[config.mk]
export PLATFORM = ihp-sg13g2
export DESIGN_NAME = recall_arbiter
export DESIGN_NICKNAME = d
export VERILOG_FILES = /design/src/rtl/gouram_trace_pkg.sv /design/src/rtl/recall_arbiter_rr_pick.sv /design/src/rtl/recall_arbiter.sv
export SDC_FILE = /design/constraint.sdc
export NUM_CORES = 1
export LEC_CHECK = 0
export BUFFER_PORTS_ARGS = -buffer_cell sg13g2_buf_4
export CAP_MARGIN = 10
export CELL_PAD_IN_SITES_DETAIL_PLACEMENT = 1
export CELL_PAD_IN_SITES_GLOBAL_PLACEMENT = 1
export CORE_ASPECT_RATIO = 0.9
export CORE_MARGIN = 25
export CORE_UTILIZATION = 32
export CTS_BUF_LIST = sg13g2_buf_8
export DETAILED_ROUTE_END_ITERATION = 8
export PLACE_DENSITY_LB_ADDON = 0.1
export SETUP_SLACK_MARGIN = 0.1
export SYNTH_ARGS = -nofsm -noshare
export SYNTH_HDL_FRONTEND = slang
export SYNTH_HIERARCHICAL = 1
export SYNTH_SLANG_ARGS = --single-unit
export TNS_END_PERCENT = 20
[constraint.sdc]
create_clock -name clk -period 1.6 [get_ports clk]
set_input_delay 0 -clock clk [delete_from_list [all_inputs] [get_ports clk]]
set_output_delay 0 -clock clk [all_outputs]
set_load 0.03 [all_outputs]
[src/rtl/gouram_trace_pkg.sv]
// Shared types for the trace recall arbiter.
// RECALL_ARB_STATS_EN enables the per-requester stat outputs.
package gouram_trace_pkg;

  typedef enum logic {
    IDLE = 1'b0,
    WAIT = 1'b1
  } arb_state_e;

  localparam logic RECALL_ERR_DATA = 1'b0;

`ifdef RECALL_ARB_STATS_EN
  localparam bit STATS_EN = 1'b1;
`else
  localparam bit STATS_EN = 1'b0;
`endif

  function automatic logic in_range(
    input logic [31:0] q,
    input int unsigned depth
  );
    return (q[31] == 1'b0) && (q < 32'(depth));
  endfunction

endpackage

[src/rtl/recall_arbiter_rr_pick.sv]
// Combinational round-robin picker: first set
// request at or above ptr, wrapping around.
module rr_pick #(
  parameter int N  = 3,
  parameter int IW = $clog2(N)
) (
  input  logic [N-1:0]  req,
  input  logic [IW-1:0] ptr,
  output logic          any,
  output logic [IW-1:0] idx
);

  int j;

  always_comb begin
    any = |req;
    idx = '0;
    j   = 0;
    // descend so the nearest hit to ptr lands last
    for (int k = N - 1; k >= 0; k--) begin
      j = (int'(ptr) + k) % N;
      if (req[j]) idx = IW'(j);
    end
  end

endmodule

[src/rtl/recall_arbiter.sv]
// Round-robin sharing of the tracker recall port.
// RECALL_ARB_STATS_EN adds stat_grants/stat_max_wait.
module recall_arbiter
  import gouram_trace_pkg::*;
#(
  parameter int N_REQ          = 3,
  parameter int SIG_WIDTH      = 32,
  parameter int DEPTH          = 256,
  parameter int RECALL_LATENCY = 1
) (
  input  logic                         clk,
  input  logic                         rst,
  input  logic [N_REQ-1:0]             req_valid,
  input  logic [N_REQ-1:0][31:0]       req_cycles_back,
  output logic [N_REQ-1:0]             req_ack,
  output logic                         rsp_valid,
  output logic [$clog2(N_REQ)-1:0]     rsp_id,
  output logic [SIG_WIDTH-1:0]         rsp_data,
  output logic                         rsp_err,
  output logic [31:0]                  trk_cycles_back,
  output logic                         trk_recalculate,
  input  logic [SIG_WIDTH-1:0]         trk_recall
`ifdef RECALL_ARB_STATS_EN
  ,
  output logic [N_REQ-1:0][15:0]       stat_grants,
  output logic [N_REQ-1:0][15:0]       stat_max_wait
`endif
);

  localparam int IW = $clog2(N_REQ);
  localparam int CW = $clog2(RECALL_LATENCY + 1) + 1;

  arb_state_e    state, state_nx;
  logic [IW-1:0] rr_ptr, grant_id, win;
  logic [CW-1:0] cnt;
  logic          any, err_pend;
  logic          cap, cap_ok, cap_err, done;

  rr_pick #(.N(N_REQ), .IW(IW)) u_pick (
    .req (req_valid),
    .ptr (rr_ptr),
    .any (any),
    .idx (win)
  );

  always_ff @(posedge clk or posedge rst) begin
    if (rst) state <= IDLE;
    else     state <= state_nx;
  end

  always_comb begin
    state_nx = state;
    unique case (state)
      IDLE: if (cap_ok) state_nx = WAIT;
      WAIT: if (done)   state_nx = IDLE;
      default:          state_nx = IDLE;
    endcase
  end

  // the acked requester still holds valid for one cycle
  always_comb begin
    cap     = (state == IDLE) && any && !(|req_ack);
    cap_ok  = cap && in_range(req_cycles_back[win], DEPTH);
    cap_err = cap && !cap_ok;
    done    = (state == WAIT) && (cnt == '0);
  end

  always_ff @(posedge clk or posedge rst) begin
    if (rst) begin
      req_ack         <= '0;
      rsp_valid       <= 1'b0;
      rsp_id          <= '0;
      rsp_data        <= '0;
      rsp_err         <= 1'b0;
      trk_cycles_back <= '0;
      trk_recalculate <= 1'b0;
      rr_ptr          <= '0;
      grant_id        <= '0;
      cnt             <= '0;
      err_pend        <= 1'b0;
    end else begin
      req_ack         <= '0;
      rsp_valid       <= 1'b0;
      rsp_err         <= 1'b0;
      trk_recalculate <= 1'b0;
      err_pend        <= cap_err;
      if (cap) begin
        grant_id     <= win;
        req_ack[win] <= 1'b1;
        rr_ptr       <= (win == IW'(N_REQ - 1)) ? '0 : win + 1'b1;
      end
      if (cap_ok) begin
        trk_cycles_back <= req_cycles_back[win];
        trk_recalculate <= 1'b1;
        cnt             <= CW'(RECALL_LATENCY);
      end
      if ((state == WAIT) && !done) cnt <= cnt - 1'b1;
      if (done) begin
        rsp_valid <= 1'b1;
        rsp_id    <= grant_id;
        rsp_data  <= trk_recall;
      end
      if (err_pend) begin
        rsp_valid <= 1'b1;
        rsp_err   <= 1'b1;
        rsp_id    <= grant_id;
        rsp_data  <= {SIG_WIDTH{RECALL_ERR_DATA}};
      end
    end
  end

`ifdef RECALL_ARB_STATS_EN
  logic [N_REQ-1:0][15:0] wcnt;

  for (genvar i = 0; i < N_REQ; i++) begin : g_stat
    always_ff @(posedge clk or posedge rst) begin
      if (rst) begin
        wcnt[i]          <= '0;
        stat_grants[i]   <= '0;
        stat_max_wait[i] <= '0;
      end else begin
        if (req_ack[i] && stat_grants[i] != 16'hFFFF)
          stat_grants[i] <= stat_grants[i] + 16'd1;
        if (cap && win == IW'(i)) begin
          if (wcnt[i] > stat_max_wait[i]) stat_max_wait[i] <= wcnt[i];
          wcnt[i] <= '0;
        end else if (req_valid[i] && !req_ack[i]
                     && wcnt[i] != 16'hFFFF) begin
          wcnt[i] <= wcnt[i] + 16'd1;
        end
      end
    end
  end
`endif

endmodule

After elaboration in Yosys (flattened, before gate mapping) --
Index checks and enable logic that the tools add are counted.
Word-level totals: register bits 80, output and inout bits 72
Cells by class: $add $sub $neg 4, div/mod/pow operators 3, $lt $le $gt $ge 6, equality and inequality tests 1, mux-type cells 30, bitwise operators 2, reductions and logical operators 16
Operators with widths (number):
- 32-bit by 4-bit less-than comparator with 1-bit output, second input constant | 3
- 32-bit two-way mux | 3
- 32-bit binary-select mux with 2-bit select | 1
- 32-bit by 3-bit modulo with 32-bit output, second input constant | 2
- 32-bit by 9-bit less-than comparator with 1-bit output, second input constant | 1
- 3-bit by 3-bit modulo with 32-bit output, second input constant | 1
- 2-bit two-way mux | 8
- 1-bit two-way mux | 12
- 1-bit logical AND | 8
- 1-bit binary-select mux with 2-bit select | 3
- 3-bit OR reduction | 2
- 2-bit nonzero test | 2
- 2-bit by 1-bit adder with 3-bit output, second input constant | 1
- 2-bit by 2-bit adder with 3-bit output, second input constant | 1
- 1-bit zero test | 3
- 2-bit by 3-bit less-than comparator with 1-bit output, second input constant | 1
- 3-bit two-way mux | 1
- 2-bit by 1-bit adder with 2-bit output, second input constant | 1
- 1-bit demux with 2-bit select | 1
- 2-bit equality test, second input constant | 1
- 2-bit by 1-bit greater-or-equal comparator with 1-bit output, second input constant | 1
- 2-bit zero test | 1
- 1-bit inverter | 2
- 1-bit case mux with 2 select lines | 1
- 2-bit by 1-bit subtractor with 2-bit output, second input constant | 1

Longest topological paths before layout --
Gate-level depths: netlist (run 1).
depth after elaboration 15, gate-level depth with buffers 13

Modules after synthesis --
Netlist (run 1), hierarchy kept.
By module, submodules not included:
- recall_arbiter | instances 1, cells an instance 293, area an instance 6049.4 um^2, sequential area each 3919.1 um^2
- rr_pick | instances 1, cells an instance 10, area an instance 99.8 um^2, sequential area each 0.0 um^2

Least setup slack after synthesis (run 1) --
No wires, ideal clock.
path type reg2reg, start point reg rr_ptr[1], end point reg trk_cycles_back[0], setup time 0.119 ns, arrival 1.476 ns, setup slack 0.005 ns, stages on the path, launching flop included 13, period minus slack after synthesis 1.595 ns, cells stage by stage dfrbpq_1 > nand2b_1 > a21o_1 > a21oi_2 > buf_8 > inv_1 > a221oi_1 > nand3_1 > buf_4 > or3_1 > buf_4 > buf_8 > a21o_1
Between the ends: longest elaborated chain between the ends 13, elaborated cells between the ends (all ways) 23, those cells by class 2 x add/sub; 3 x div; 1 x order compare; 14 x mux; 1 x bitwise; 2 x reduce/logical
RTL lines:
- from (decl) | RTL line recall_arbiter.sv:34 | logic [IW-1:0] rr_ptr, grant_id, win;
- from (signal assigned) | RTL line recall_arbiter.sv:90 | rr_ptr <= (win == IW'(N_REQ - 1)) ? '0 : win + 1'b1;
- 2-bit by 2-bit adder with 3-bit output | RTL line recall_arbiter_rr_pick.sv:21 | j = (int'(ptr) + k) % N;
- 32-bit by 3-bit modulo with 32-bit output | RTL line recall_arbiter_rr_pick.sv:21
- 1-bit binary-select mux with 2-bit select | RTL line recall_arbiter_rr_pick.sv:22 | if (req[j]) idx = IW'(j);
- 1-bit two-way mux (not written as such) (2 in series) | RTL line recall_arbiter_rr_pick.sv:22
- 2-bit two-way mux (2 in series) | RTL line recall_arbiter_rr_pick.sv:22
- 2-bit two-way mux (*) | RTL line recall_arbiter_rr_pick.sv:22
- net win[1] | RTL line recall_arbiter.sv:34
- 32-bit binary-select mux with 2-bit select (*) | RTL line recall_arbiter.sv:63, recall_arbiter.sv:93
- 32-bit two-way mux (not written as such) (*) | RTL line recall_arbiter.sv:63, recall_arbiter.sv:93
- 32-bit by 9-bit less-than comparator with 1-bit output / 1-bit inverter (equally long branches) | RTL line gouram_trace_pkg.sv:22 | return (q[31] == 1'b0) && (q < 32'(depth));
- 1-bit logical AND | RTL line gouram_trace_pkg.sv:22
- 1-bit logical AND | RTL line recall_arbiter.sv:63 | cap_ok = cap && in_range(req_cycles_back[win], DEPTH);
- to (signal assigned) | RTL line recall_arbiter.sv:93 | trk_cycles_back <= req_cycles_back[win];
- to (decl) | RTL line recall_arbiter.sv:20 | output logic [31:0] trk_cycles_back,
The timed path passes the listed nets; every way through them passes the cells marked *. The select of a mux whose other input is x is not followed. A chain may end at the register's enable or synchronous reset.

Worst setup path in the final report (run 1) --
start point reg rr_ptr[1], end point reg trk_cycles_back[23]
Same word-level chain as after synthesis.

==> summary by stage, run 1 <==
Critical path
The worst setup path is launched from a flop. The startpoint-to-endpoint class of the critical path is reg2reg. The worst setup path is captured at a flop.

Along the worst path, the maximum fanout reaches 8. Data on the critical path is required at its endpoint by 1.71 ns. STA puts the critical path data arrival time at 1.75 ns.

Layout
The number of antenna diodes in the final layout is 0. The number of nets in the finished design is 727. The final core area utilization is 55.43%. Once layout is done, the placed cells without fillers occupy 10360 um^2.

The layout cell share with drive strength beyond 1 is 42.57%. The area added between synthesis and finish is 68.44%. The number of fill cells in the layout is 1161.

Clock network
The clock root buffer is buf_8. CTS built an H-tree with a depth of 4. The number of clock sinks is 80.

The TritonCTS clock tree is done. For the worst-skew pair, the clock arrives at the later sink with an insertion delay of 0.22 ns. The maximum count of clock buffers along a single path is 2. The clock transition time at the flip-flop clock pins of the worst setup and hold paths is 0.03 ns.

The number of buffers created by CTS is 17.

Timing
Once routing completed, OpenROAD measured the worst setup slack at -0.04005 ns. The final count of hold timing violations is 0. The number of max-fanout violations in the final report is 1. The final max-slew violation count is 0. The number of endpoints failing setup at the final stage is 24. The share of the clock period used by the worst path after layout is 102.5%.

Based on the critical path, the design can be clocked at up to 609.7 MHz. The final critical delay including setup and external delays is 1.640 ns. The relative slew slack is 86.14%. The clock tree skew after final layout is between 0.004 and 0.005 ns.

The sum of negative setup slack is -0.6194 ns. The slew at the pin closest to its max-slew limit is 0.3474 ns. Setup repair after global routing could not meet its margin everywhere.

Power and ir drop
Internal power comes to around 4200 uW. Of the total power, the share spent switching nets is 19.85%. The reported net switching power is 1029 uW. In this run, the combinational gates consume between 10% and 20% of the power. In this run the static leakage power is 0.5687 uW. In this run the power density over the cells is between 500 and 600 nW/um^2. Sequential cells account for 56.9% of the total power.

Per report_power, the clock group accounts for 24.4% of the total. The maximum VDD drop is 8772 uV.

Synth
The most used flip-flop cell after synthesis is dfrbpq_1. The synthesized design spends more area on one cell type than any other, namely dfrbpq_1. Synthesis produced a netlist with a net count of roughly 440. A synthesized cell averages 20.30 um^2. The top cell type by area accounts for 63.73% of the synthesized area. Synthesis inferred 80 register bits.

The post-synthesis instance total is 303. The synthesized area is 6151 um^2. The most common cell in the synthesized netlist is dfrbpq_1. Ranked by instance count, the synthesized netlist is headed by 80 x dfrbpq_1, 43 x a22oi_1, 43 x inv_1, 24 x and2_1, 19 x nor4_1. The number of warning messages in the yosys log is 4. Ranked by total cell area, the synthesized netlist is headed by dfrbpq_1 64%, a22oi_1 7.6%, inv_1 3.8%. Sequential cells were found to cover between 60 and 70% of the synthesized design area. The unique cell type count in the Yosys netlist is 27.

GRT
The first global-routing pass estimated 28970 um of wire. The initial antenna violation count came to 0. The global-route usage over all layers is 7.335%. After global routing the overflow that remains totals 0. The pin count of the biggest net entering global routing is 17.

The number of global-route vias before repair came to between 3000 and 4000.

Place
The total of buffers placed on input and output ports is 204. The cell area after placement is 9330 um^2. Routability-driven placement finished with a final weighted congestion of between 0.6 and 0.7. Detailed placement ended at an HPWL of 16250 um. The placement-stage worst setup slack is -0.1073 ns.

Route
Dividing the detail-routed wire length by the instance count gives 32.81 um. The number of DRC markers after the initial detailed-route iteration is 69. The remaining antenna violation count after routing is 0. The detailed-route DRC error count is 0. Using the TritonRoute via totals, the vias-per-cell ratio works out to 5.287.

The routed design has 19430 um of wire. The detailed router placed 3130 vias in this run. The first TritonRoute pass finished after 4 iterations.

Die
The floorplan step set the die height to 181.5 um. The die is 196.1 um wide. The starting density of the core is 32.91%. The count of inserted tapcells is 0.

The area of the core is 18690 um^2. The total die area is approximately 36000 um^2. The number of I/O pins is 205. The number of cell rows is 34.

Flow run
The max-capacitance violation count is 0.

Run status
The run finished, with violations left. The checks that failed: fanout limit, setup timing.

Hold path
The min-delay analysis places its worst path in the category in2reg.
placed cells by master, fill, tap and decap left out, types with 2 or more instances in the layout:
master	n
a21o_1	12
a21oi_1	6
a21oi_2	4
a221oi_1	3
a22oi_1	43
and2_1	24
buf_1	37
buf_2	6
buf_4	211
buf_8	18
dfrbpq_1	79
dlygate4sd3_1	33
inv_1	41
inv_2	3
mux2_1	10
nand2_1	4
nand2b_1	2
nand3_1	3
nand4_1	2
nor2_1	9
nor3_1	6
nor4_1	15
nor4_2	7
o21ai_1	7
or3_1	2
power groups by stage:
stage | Clock, uW | Combinational (uW) | Sequential (uW)
2_1_floorplan | 0 | 374 | 3040
3_3_place_gp | 0 | 878 | 2970
3_5_place_dp | 0 | 898 | 2970
4_1_cts | 1290 | 967 | 2950
5_1_grt | 1380 | 1060 | 2960
6_report | 1270 | 968 | 2950
routing by layer:
| layer | up-vias | wire, um | track usage, % |
|---|---|---|---|
| Metal5 | - | 0 | 0 |
| Metal4 | 0 | 44 | 0 |
| Metal1 | 1715 | - | - |
| Metal2 | 1403 | 11100 | 18.69 |
| Metal3 | 12 | 8277 | 11.44 |
registers in the layout (all words and copies together) (netlist names):
signal           count
rsp_data            32
grant_id             2
rsp_err              1
trk_recalculate      1
rsp_valid            1
rr_ptr               2
req_ack              3
rsp_id               2
cnt                  2
state                1
err_pend             1
trk_cycles_back     32
critical path: stages, from the launching register on:
cell and delay [ns]:
dfrbpq_2 0.19, nand2b_1 0.08, a21o_1 0.12, a21oi_2 0.13, buf_1 0.10, nor4_2 0.09
nand3_1 0.10, a221oi_1 0.17, a21oi_2 0.10, or3_1 0.17, buf_4 0.11, buf_4 0.09
and2_1 0.08
stage by stage:
step | std cells | total power [uW] | hold WS, ns
floorplan | 303 | 3411 | 0.1108
global placement | 538 | 3850 | 0.1763
detailed placement | 538 | 3872 | 0.1804
CTS | 590 | 5210 | 0.08583
global route | 592 | 5397 | 0.09536
finish | 592 | 5186 | 0.09163
cell type report:
type / instances / area [um^2] / share of cell area (%)
inverters: 44 / 244.9 / 2.364
multi-input cells: 163 / 1845 / 17.81
clock buffers: 17 / 401.0 / 3.870
flip-flops and latches: 80 / 3921 / 37.85
repair buffers: 288 / 3948 / 38.11
logic make-up (layout without fill, tap and decap cells):
kind of cell / after synthesis / count (layout) / share of synthesized area [%]
compound gates: 75 / 75 / 13.55
buf+inv: 60 / 349 / 7.082
flops: 80 / 80 / 63.73
mux: 10 / 10 / 2.951
simple gates: 78 / 78 / 12.69
timing repair:
action	in CTS	in global routing
endpoints found under the setup margin	37	37
hold buffers	33	0
endpoints found under the hold margin	33	0
pin swaps	7	3
setup buffers	2	2
gates resized for setup	4	4
worst paths after layout:
check                           slack (ns)                         endpoint  depth (start not counted)             startpoint
worst min-delay path                  0.09   trk_cycles_back[4]$_DFFE_PP0P_                          4    req_cycles_back[36]
worst max-delay path                 -0.04  trk_cycles_back[23]$_DFFE_PP0P_                         12  rr_ptr[1]$_DFFE_PP0P_
max in group asynchronous             0.65            rsp_id[1]$_DFFE_PP0P_                          5                    rst
worst min register to register        0.23                rsp_err$_DFF_PP0_                          0     err_pend$_DFF_PP0_
min in group asynchronous             0.40              rsp_valid$_DFF_PP0_                          3                    rst
worst max register to register       -0.04  trk_cycles_back[23]$_DFFE_PP0P_                         12  rr_ptr[1]$_DFFE_PP0P_
Note: power is estimated with default switching activity, not from simulation.
==> run 2, diff against run 1 <==
--- a/config.mk
+++ b/config.mk
@@ -5,7 +5,7 @@
 export SDC_FILE = /design/constraint.sdc
 export NUM_CORES = 1
 export LEC_CHECK = 0
-export BUFFER_PORTS_ARGS = -buffer_cell sg13g2_buf_4
+export BUFFER_PORTS_ARGS = -buffer_cell sg13g2_buf_2
 export CAP_MARGIN = 10
 export CELL_PAD_IN_SITES_DETAIL_PLACEMENT = 1
 export CELL_PAD_IN_SITES_GLOBAL_PLACEMENT = 1
==> run 2 against run 1 <==
Net effect:
- the flow still finishes with violations (fanout limit, setup timing)
- non-clock buffer count increased by 1
- sequential share of layout area increased by 4.1 points
- critical path type unchanged
- largest power group unchanged
- combinational power decreased by 11%
- utilization decreased by 5.3 points
- maximum frequency decreased by 0.39%
- via count increased by 1.6%
- sequential cell count unchanged
- final area decreased by 9.6%
- die area unchanged
==> summary by stage, run 2 (synthesis gave the netlist of run 1 again) <==
Run status
The run finished, with violations left. The final reports fail on fanout limit, setup timing.

Route
The number of DRC markers after the initial detailed-route iteration is 156 (+130%). The wire length per cell was 31.96 um (-2.6%). The number of iterations in the first detailed-routing pass was 6 (+2).

The final routed wirelength across all metal layers is 18950 um (-2.4%). The total vias in the final route is 3181 (+1.6%). The mean number of vias per cell was 5.364 (+1.5%).

The remaining antenna violation count after routing is 0 (unchanged). The detailed-route DRC error count was 0 (unchanged).

Power and ir drop
The leakage power of the design came to 0.6015 uW (+5.8%). The maximum VDD drop is 3846 uV (-56%). The power share of the combinational group is 17.0% (-1.7 points).

The total power density per cell area was 543.3 nW/um^2 (+8.5%). The internal power contribution is 4064 uW (-2.2%). The reported net switching power came to 1022 uW (-0.69%). The total power after layout is 5087 uW (-1.9%). The part of the total power dissipated in sequential elements is 58.0% (+1.1 points).

The switching power as a share of total power came to 20.09% (+0.25 points). The clock group share of total power is 25.0% (+0.6 points).

Clock network
The TritonCTS clock tree is done. The maximum count of clock buffers along a single path came to 2 (unchanged). The clock transition time at the flip-flop clock pins of the worst setup and hold paths is 0.03 ns (about the same). The number of buffers created by CTS is 17 (unchanged). The clock latency of the later-clocked register in the worst-skew pair is 0.22 ns (about the same). The number of clock sinks came to 80 (unchanged). The maximum level of the CTS H-tree came to 4 (unchanged).

The tree is rooted in a buf_8.

Die
The overall die height was 181.5 um (unchanged). The count of inserted tapcells is 0 (unchanged). The number of I/O pins is 205 (unchanged). The area of the core is 18690 um^2 (unchanged). The total die area is 35600 um^2 (unchanged).

The starting density of the core is 32.91% (unchanged). The number of cell rows was 34 (unchanged). The die width was 196.1 um (unchanged).

Critical path
The worst setup path is launched from a flop. The maximum fanout along the worst path is 8 (unchanged). Traced cell by cell, the critical path runs through nand2b_1 -> a21o_1 -> a21oi_2 -> buf_1 -> inv_2 -> a221oi_1 -> nand3_1 -> or3_1 -> buf_8 -> buf_16 -> and2_1.

The data arrival time of the critical path came to 1.76 ns (about the same). On the critical path the largest part of the delay comes from simple AND/OR/NAND/NOR gates. The worst path required time is 1.71 ns (about the same). The stage delay of the slowest cell on the critical path is 0.22 ns (+0.03 ns).

The worst setup path is of the reg2reg kind. The buffer and inverter count on the worst path came to 4 (+1). The standard cell with the maximum stage delay on the critical path is or3_1. The element type at the critical path end is a flop.

Layout
The leading cell type in the layout, fill and taps excluded is buf_2. The area growth from synthesis to layout is 52.21%. The number of nets in the finished design came to 728 (+0.14%). The layout cell share with drive strength beyond 1 came to 43.34% (+0.77 points). The non-filler instance count after layout is 593 (+0.17%). The final core area utilization was 50.09% (-5.3 points).

The number of fill cells in the layout is 1233 (+6.2%). In the layout the commonest cells are 212 x buf_2, 78 x dfrbpq_1, 43 x a22oi_1. The largest registers in the layout are rsp_data x32, trk_cycles_back x32, req_ack x3.

The number of diodes is 0 (unchanged).

Timing
The share of the clock period used by the worst path after layout is 102.9% (+0.40 points). Setup repair after global routing could not meet its margin everywhere. The number of endpoints failing setup at the final stage came to 29 (+21%). The final worst hold slack is 0.07497 ns (-0.01666 ns).

The relative slew slack is 85.14% (-1.0 points). The post-route worst setup slack was -0.04650 ns (-0.006455 ns). The final max-slew violation count is 0 (unchanged). The fmax is 607.3 MHz (-0.39%). The clock tree skew after final layout was 0.004206 ns (-0.0005663 ns). The final critical delay including setup and external delays was 1.647 ns (+0.006455 ns).

The number of max-fanout violations in the final report is 1 (unchanged). The final count of hold timing violations is 0 (unchanged). The slew at the pin closest to its max-slew limit was 0.3726 ns (+0.02511 ns).

Place
The number of cells after detailed placement came to 537 (-0.19%). The total of buffers placed on input and output ports is 204 (unchanged). The detailed-placement wirelength estimate is 15550 um (-4.3%). The final estimated routing congestion in global placement is 0.5952 (-1.0%).

Flow run
The max-capacitance violation count is 0 (unchanged).

GRT
The number of global-route vias before repair is 3694 (-1.6%). The global-route usage over all layers is 6.956% (-0.38 points). The initial antenna violation count is 0 (unchanged). The wire length of the first global-routing pass is 27480 um (-5.1%). The pin count of the biggest net entering global routing is 17 (unchanged). The overflow left after global routing is 0 (unchanged).

Hold path
In this run the worst hold path is classified as in2reg.
==> run 2: changes by cell type in the layout (fill, tap and decap cells not counted), sizes merged <==
cell,previous run,this run
buf,272,273
==> run 2: power by group through the flow <==
stage	sequential [uW]	combinational [uW]	clock, uW
6_report	2950	863	1270
5_1_grt	2960	951	1380
4_1_cts	2950	857	1310
3_5_place_dp	2980	792	0
3_3_place_gp	2970	777	0
2_1_floorplan	3040	374	0
==> run 2: routing by layer <==
layer / vias to the layer above / global-route usage (%) / routed length, um
Metal5: - / 0 / 0
Metal3: 13 / 11.29 / 8398
Metal1: 1718 / - / -
Metal2: 1450 / 17.16 / 10490
Metal4: 0 / 0 / 70
==> run 2: metrics by stage <==
| step | area, um^2 | setup WS [ns] | TNS (ns) |
|---|---|---|---|
| 2_1_floorplan | 6153 | 0.004737 | 0 |
| 3_3_place_gp | 8232 | -0.03322 | -0.6500 |
| 3_5_place_dp | 8232 | -0.08711 | -1.652 |
| 4_1_cts | 9214 | -0.03617 | -0.6892 |
| 5_1_grt | 9362 | -0.1629 | -4.592 |
| 6_report | 9362 | -0.04650 | -1.018 |
==> run 2: what timing repair did <==
action / 4_1_cts / 5_1_grt
pin swaps: 8 / 8
hold endpoints to repair: 33 / 0
setup endpoints to repair: 37 / 37
hold buffers: 33 / 0
gates cloned: 0 / 0
setup buffers: 1 / 5
gates resized for setup: 7 / 13
==> run 2: cell type report <==
| type | count | area (um^2) | share of cell area, % |
|---|---|---|---|
| repair buffers | 289 | 2952 | 31.53 |
| flip-flops and latches | 80 | 3923 | 41.90 |
| multi-input cells | 163 | 1842 | 19.67 |
| clock buffers | 17 | 401.0 | 4.283 |
| inverters | 44 | 244.9 | 2.616 |
==> run 2: worst paths after layout <==
| check | start | endpoint | slack [ns] | cells past startpoint |
|---|---|---|---|---|
| min reg2reg | err_pend$_DFF_PP0_ | rsp_err$_DFF_PP0_ | 0.23 | 0 |
| min | req_cycles_back[32] | trk_cycles_back[0]$_DFFE_PP0P_ | 0.07 | 4 |
| min in group asynchronous | rst | rsp_data[14]$_DFFE_PP0P_ | 0.39 | 3 |
| max in group asynchronous | rst | trk_cycles_back[18]$_DFFE_PP0P_ | 0.63 | 6 |
| max | rr_ptr[1]$_DFFE_PP0P_ | trk_cycles_back[16]$_DFFE_PP0P_ | -0.05 | 11 |
| max reg2reg | rr_ptr[1]$_DFFE_PP0P_ | trk_cycles_back[16]$_DFFE_PP0P_ | -0.05 | 11 |
==> run 2: tightest hold or removal path, cell delays in order <==
cell     delay [ns]
buf_2          0.06
a22oi_1        0.07
nor4_1         0.05
a21o_1         0.08
==> run 3, diff against run 2 <==
--- a/config.mk
+++ b/config.mk
@@ -9,8 +9,7 @@
 export CAP_MARGIN = 10
 export CELL_PAD_IN_SITES_DETAIL_PLACEMENT = 1
 export CELL_PAD_IN_SITES_GLOBAL_PLACEMENT = 1
-export CORE_ASPECT_RATIO = 0.9
-export CORE_MARGIN = 25
+export CORE_MARGIN = 20
 export CORE_UTILIZATION = 32
 export CTS_BUF_LIST = sg13g2_buf_8
 export DETAILED_ROUTE_END_ITERATION = 8
==> constraint.sdc (replaced) <==
create_clock -name clk -period 1.4 [get_ports clk]
set_input_delay 0 -clock clk [delete_from_list [all_inputs] [get_ports clk]]
set_output_delay 0 -clock clk [all_outputs]
set_load 0.03 [all_outputs]
==> run 3 against run 2 <==
Net effect:
- the flow still finishes with violations (fanout limit, setup timing)
- sequential power is 14% higher
- critical endpoint is now trk_cycles_back[27]$_DFFE_PP0P_
- total power grew 15%
- combinational power increased by 22%
- sequential share of layout area shrank 0.87 points
- worst hold slack worse by 0.064 ns
- count of clock-buffer cells in the layout did not move
- register-to-register slack got worse by 0.23 ns
- maximum frequency shrank 1.8%
==> summary by stage, run 3 (synthesis gave the netlist of run 1 again) <==
Route
The number of iterations in the first detailed-routing pass is 4 (-2). The total Metal3 wirelength after detailed routing is 8864 um (+5.5%). The detailed-route DRC error count is 0 (unchanged).

The remaining antenna violation count after routing is 0 (unchanged). The final routed wirelength across all metal layers is 18150 um (-4.2%). The mean number of vias per cell came to 5.300 (-1.2%). The routed length on Metal4 came to 81 um (+16%). The sum of routed wire segments on Metal2 is 9206 um (-12%). The total vias in the final route came to 3270 (+2.8%). The number of DRC markers after the initial detailed-route iteration is 111 (-29%). The wire length per cell is 29.42 um (-8.0%).

Critical path
Walking the worst path, the cells encountered are nand2b_1 -> a21o_1 -> a21oi_2 -> buf_2 -> nor3_2 -> nor2_1 -> a221oi_1 -> nand3_1 -> or3_1 -> buf_8 -> buf_8 -> and2_1. The most numerous cell type found on the critical path is buf_8. The worst setup path is captured at a flop.

The data arrival time of the critical path was 1.79 ns (+0.03 ns). For this design, the slowest cell found on the critical path is or3_1. The launch instance of the worst register-to-register path is rr_ptr[1]$_DFFE_PP0P_.

The critical path launch point type is a flop. The stage delay of the slowest cell on the critical path came to 0.24 ns (+0.02 ns). The buffer and inverter count on the worst path is 3 (-1). The critical path is of the reg2reg type. In this design, the largest share of critical-path delay is due to simple AND/OR/NAND/NOR gates.

The maximum fanout along the worst path came to 8 (unchanged). The setup slack of the most critical reg-to-reg path is -0.28 ns (-0.23 ns). The number of cells traversed by the worst register-to-register path is 12 (+1). The worst path required time was 1.51 ns (-0.20 ns). The endpoint identified for the worst register-to-register timing path is trk_cycles_back[27]$_DFFE_PP0P_.

Run status
The checks that failed: fanout limit, setup timing. The run finished, with violations left.

Clock network
The clock latency of the later-clocked register in the worst-skew pair is 0.22 ns (about the same). The clock transition time at the flip-flop clock pins of the worst setup and hold paths is 0.03 ns (about the same). The number of buffers created by CTS is 17 (unchanged). Clock tree synthesis selected as its root buffer the cell buf_8. TritonCTS built the clock tree. The number of clock sinks is 80 (unchanged). The maximum level of the CTS H-tree is 4 (unchanged). The maximum count of clock buffers along a single path is 2 (unchanged).

Timing
The relative slew slack was 85.48% (+0.34 points). The final worst hold slack is 0.01057 ns (-0.06440 ns). The share of the clock period used by the worst path after layout came to 119.8% (+17 points). The post-route worst setup slack is -0.2767 ns (-0.2302 ns). The final critical delay including setup and external delays is 1.677 ns (+0.03020 ns).

The fmax is 596.4 MHz (-1.8%). The number of max-fanout violations in the final report is 1 (unchanged). The number of endpoints failing setup at the final stage came to 37 (+28%). The clock tree skew after final layout is 0.004478 ns (+0.0002718 ns). Setup repair after global routing could not meet its margin everywhere. The final max-slew violation count is 0 (unchanged). The slew at the pin closest to its max-slew limit is 0.3641 ns (-0.008423 ns).

The final count of hold timing violations is 0 (unchanged).

Die
The die width is 178.6 um (-8.9%). The starting density of the core is 33.63% (+0.72 points). The overall die height is 178.6 um (-1.6%). The number of I/O pins came to 205 (unchanged). The area of the core is 18290 um^2 (-2.2%). The total die area is 31910 um^2 (-10%).

The number of cell rows came to 35 (+2.9%). The count of inserted tapcells is 0 (unchanged).

Place
The total of buffers placed on input and output ports is 204 (unchanged). The detailed-placement wirelength estimate is 14600 um (-6.1%). The final estimated routing congestion in global placement is 0.6372 (+7.1%). The cell area after placement is 8310 um^2 (+0.95%). The placement-stage worst setup slack was -0.3023 ns (-0.2151 ns).

GRT
The pin count of the biggest net entering global routing is 17 (unchanged). The wire length of the first global-routing pass came to 26500 um (-3.6%). The overflow left after global routing is 0 (unchanged).

The number of global-route vias before repair is 3716 (+0.60%). The global-route usage over all layers was 7.513% (+0.56 points). The initial antenna violation count is 0 (unchanged).

Layout
The area added between synthesis and finish is 55.37%. Leaving out fill and tap cells, the most frequent cell in the layout is buf_2. The number of fill cells in the layout was 1210 (-1.9%). The number of diodes came to 0 (unchanged). The number of nets in the finished design is 752 (+3.3%). The largest registers in the layout are rsp_data x32, trk_cycles_back x32, req_ack x3. The total non-filler cell area in the finished layout is 9556 um^2 (+2.1%).

In the layout the commonest cells are 210 x buf_2, 79 x dfrbpq_1, 64 x buf_1. The layout cell share with drive strength beyond 1 is 41.65% (-1.7 points).

Flow run
The max-capacitance violation count was 0 (unchanged).

Power and ir drop
The maximum VDD drop is 6008 uV (+56%). The total power after layout is 5854 uW (+15%). The leakage power of the design is 0.5620 uW (-6.6%). The total power density per cell area is 612.6 nW/um^2 (+13%).

Hold path
The worst hold path belongs to the class in2async.
run 3: changes by cell type in the layout (fill, tap and decap cells not counted), sizes merged:
| cell | previous run | this run |
|---|---|---|
| dlygate4sd3 | 33 | 32 |
| buf | 273 | 298 |
run 3: area by class of cell:
type	count	area [um^2]	share of cell area, %
clock buffer	17	401.0	4.196
inverter	44	252.2	2.639
multi-input combinational	163	1891	19.78
timing repair buffer	313	3092	32.35
sequential	80	3921	41.03
run 3: routing by layer:
metal	vias to the layer above	track usage, %	part of all wire (%)
Metal4	0	0	0.45
Metal1	1759	-	-
Metal2	1489	17.58	51
Metal5	-	0	0
Metal3	22	12.95	49
run 3: how the worst max path moves through the flow:
stage          depth (start not counted)             startpoint                               to
2_1_floorplan                         12  rr_ptr[1]$_DFFE_PP0P_   trk_cycles_back[0]$_DFFE_PP0P_
3_3_place_gp                          11  rr_ptr[1]$_DFFE_PP0P_   trk_cycles_back[8]$_DFFE_PP0P_
3_5_place_dp                          12  rr_ptr[1]$_DFFE_PP0P_   trk_cycles_back[9]$_DFFE_PP0P_
4_1_cts                               12  rr_ptr[1]$_DFFE_PP0P_  trk_cycles_back[17]$_DFFE_PP0P_
5_1_grt                               12  rr_ptr[1]$_DFFE_PP0P_  trk_cycles_back[28]$_DFFE_PP0P_
6_report                              12  rr_ptr[1]$_DFFE_PP0P_  trk_cycles_back[27]$_DFFE_PP0P_
run 3: power breakdown:
group | internal (uW) | switching [uW] | total (uW)
registers | 3320 | 48.1 | 3360
logic | 479 | 571 | 1050
clock network | 882 | 557 | 1440
run 3: through the flow:
step           util [%]  instances  TNS (ns)
4_1_cts           51.55        614    -7.985
6_report          52.25        617    -9.226
3_5_place_dp      45.44        553    -9.857
3_3_place_gp      45.44        553    -7.863
5_1_grt           52.25        617    -13.89
2_1_floorplan         -        303    -5.730
run 3: what timing repair did:
action,4_1_cts,5_1_grt
hold endpoints to repair,32,0
setup endpoints to repair,37,53
setup buffers,12,3
hold buffers,32,0
pin swaps,13,10
resized for setup,15,13
run 3: worst register-to-register path: stages, from the launching register on:
cell and delay (ns):
dfrbpq_2 0.18, nand2b_1 0.08, a21o_1 0.13, a21oi_2 0.12, buf_2 0.12, nor3_2 0.10, nor2_1 0.05, a221oi_1 0.14
nand3_1 0.14, or3_1 0.24, buf_8 0.12, buf_8 0.08, and2_1 0.07
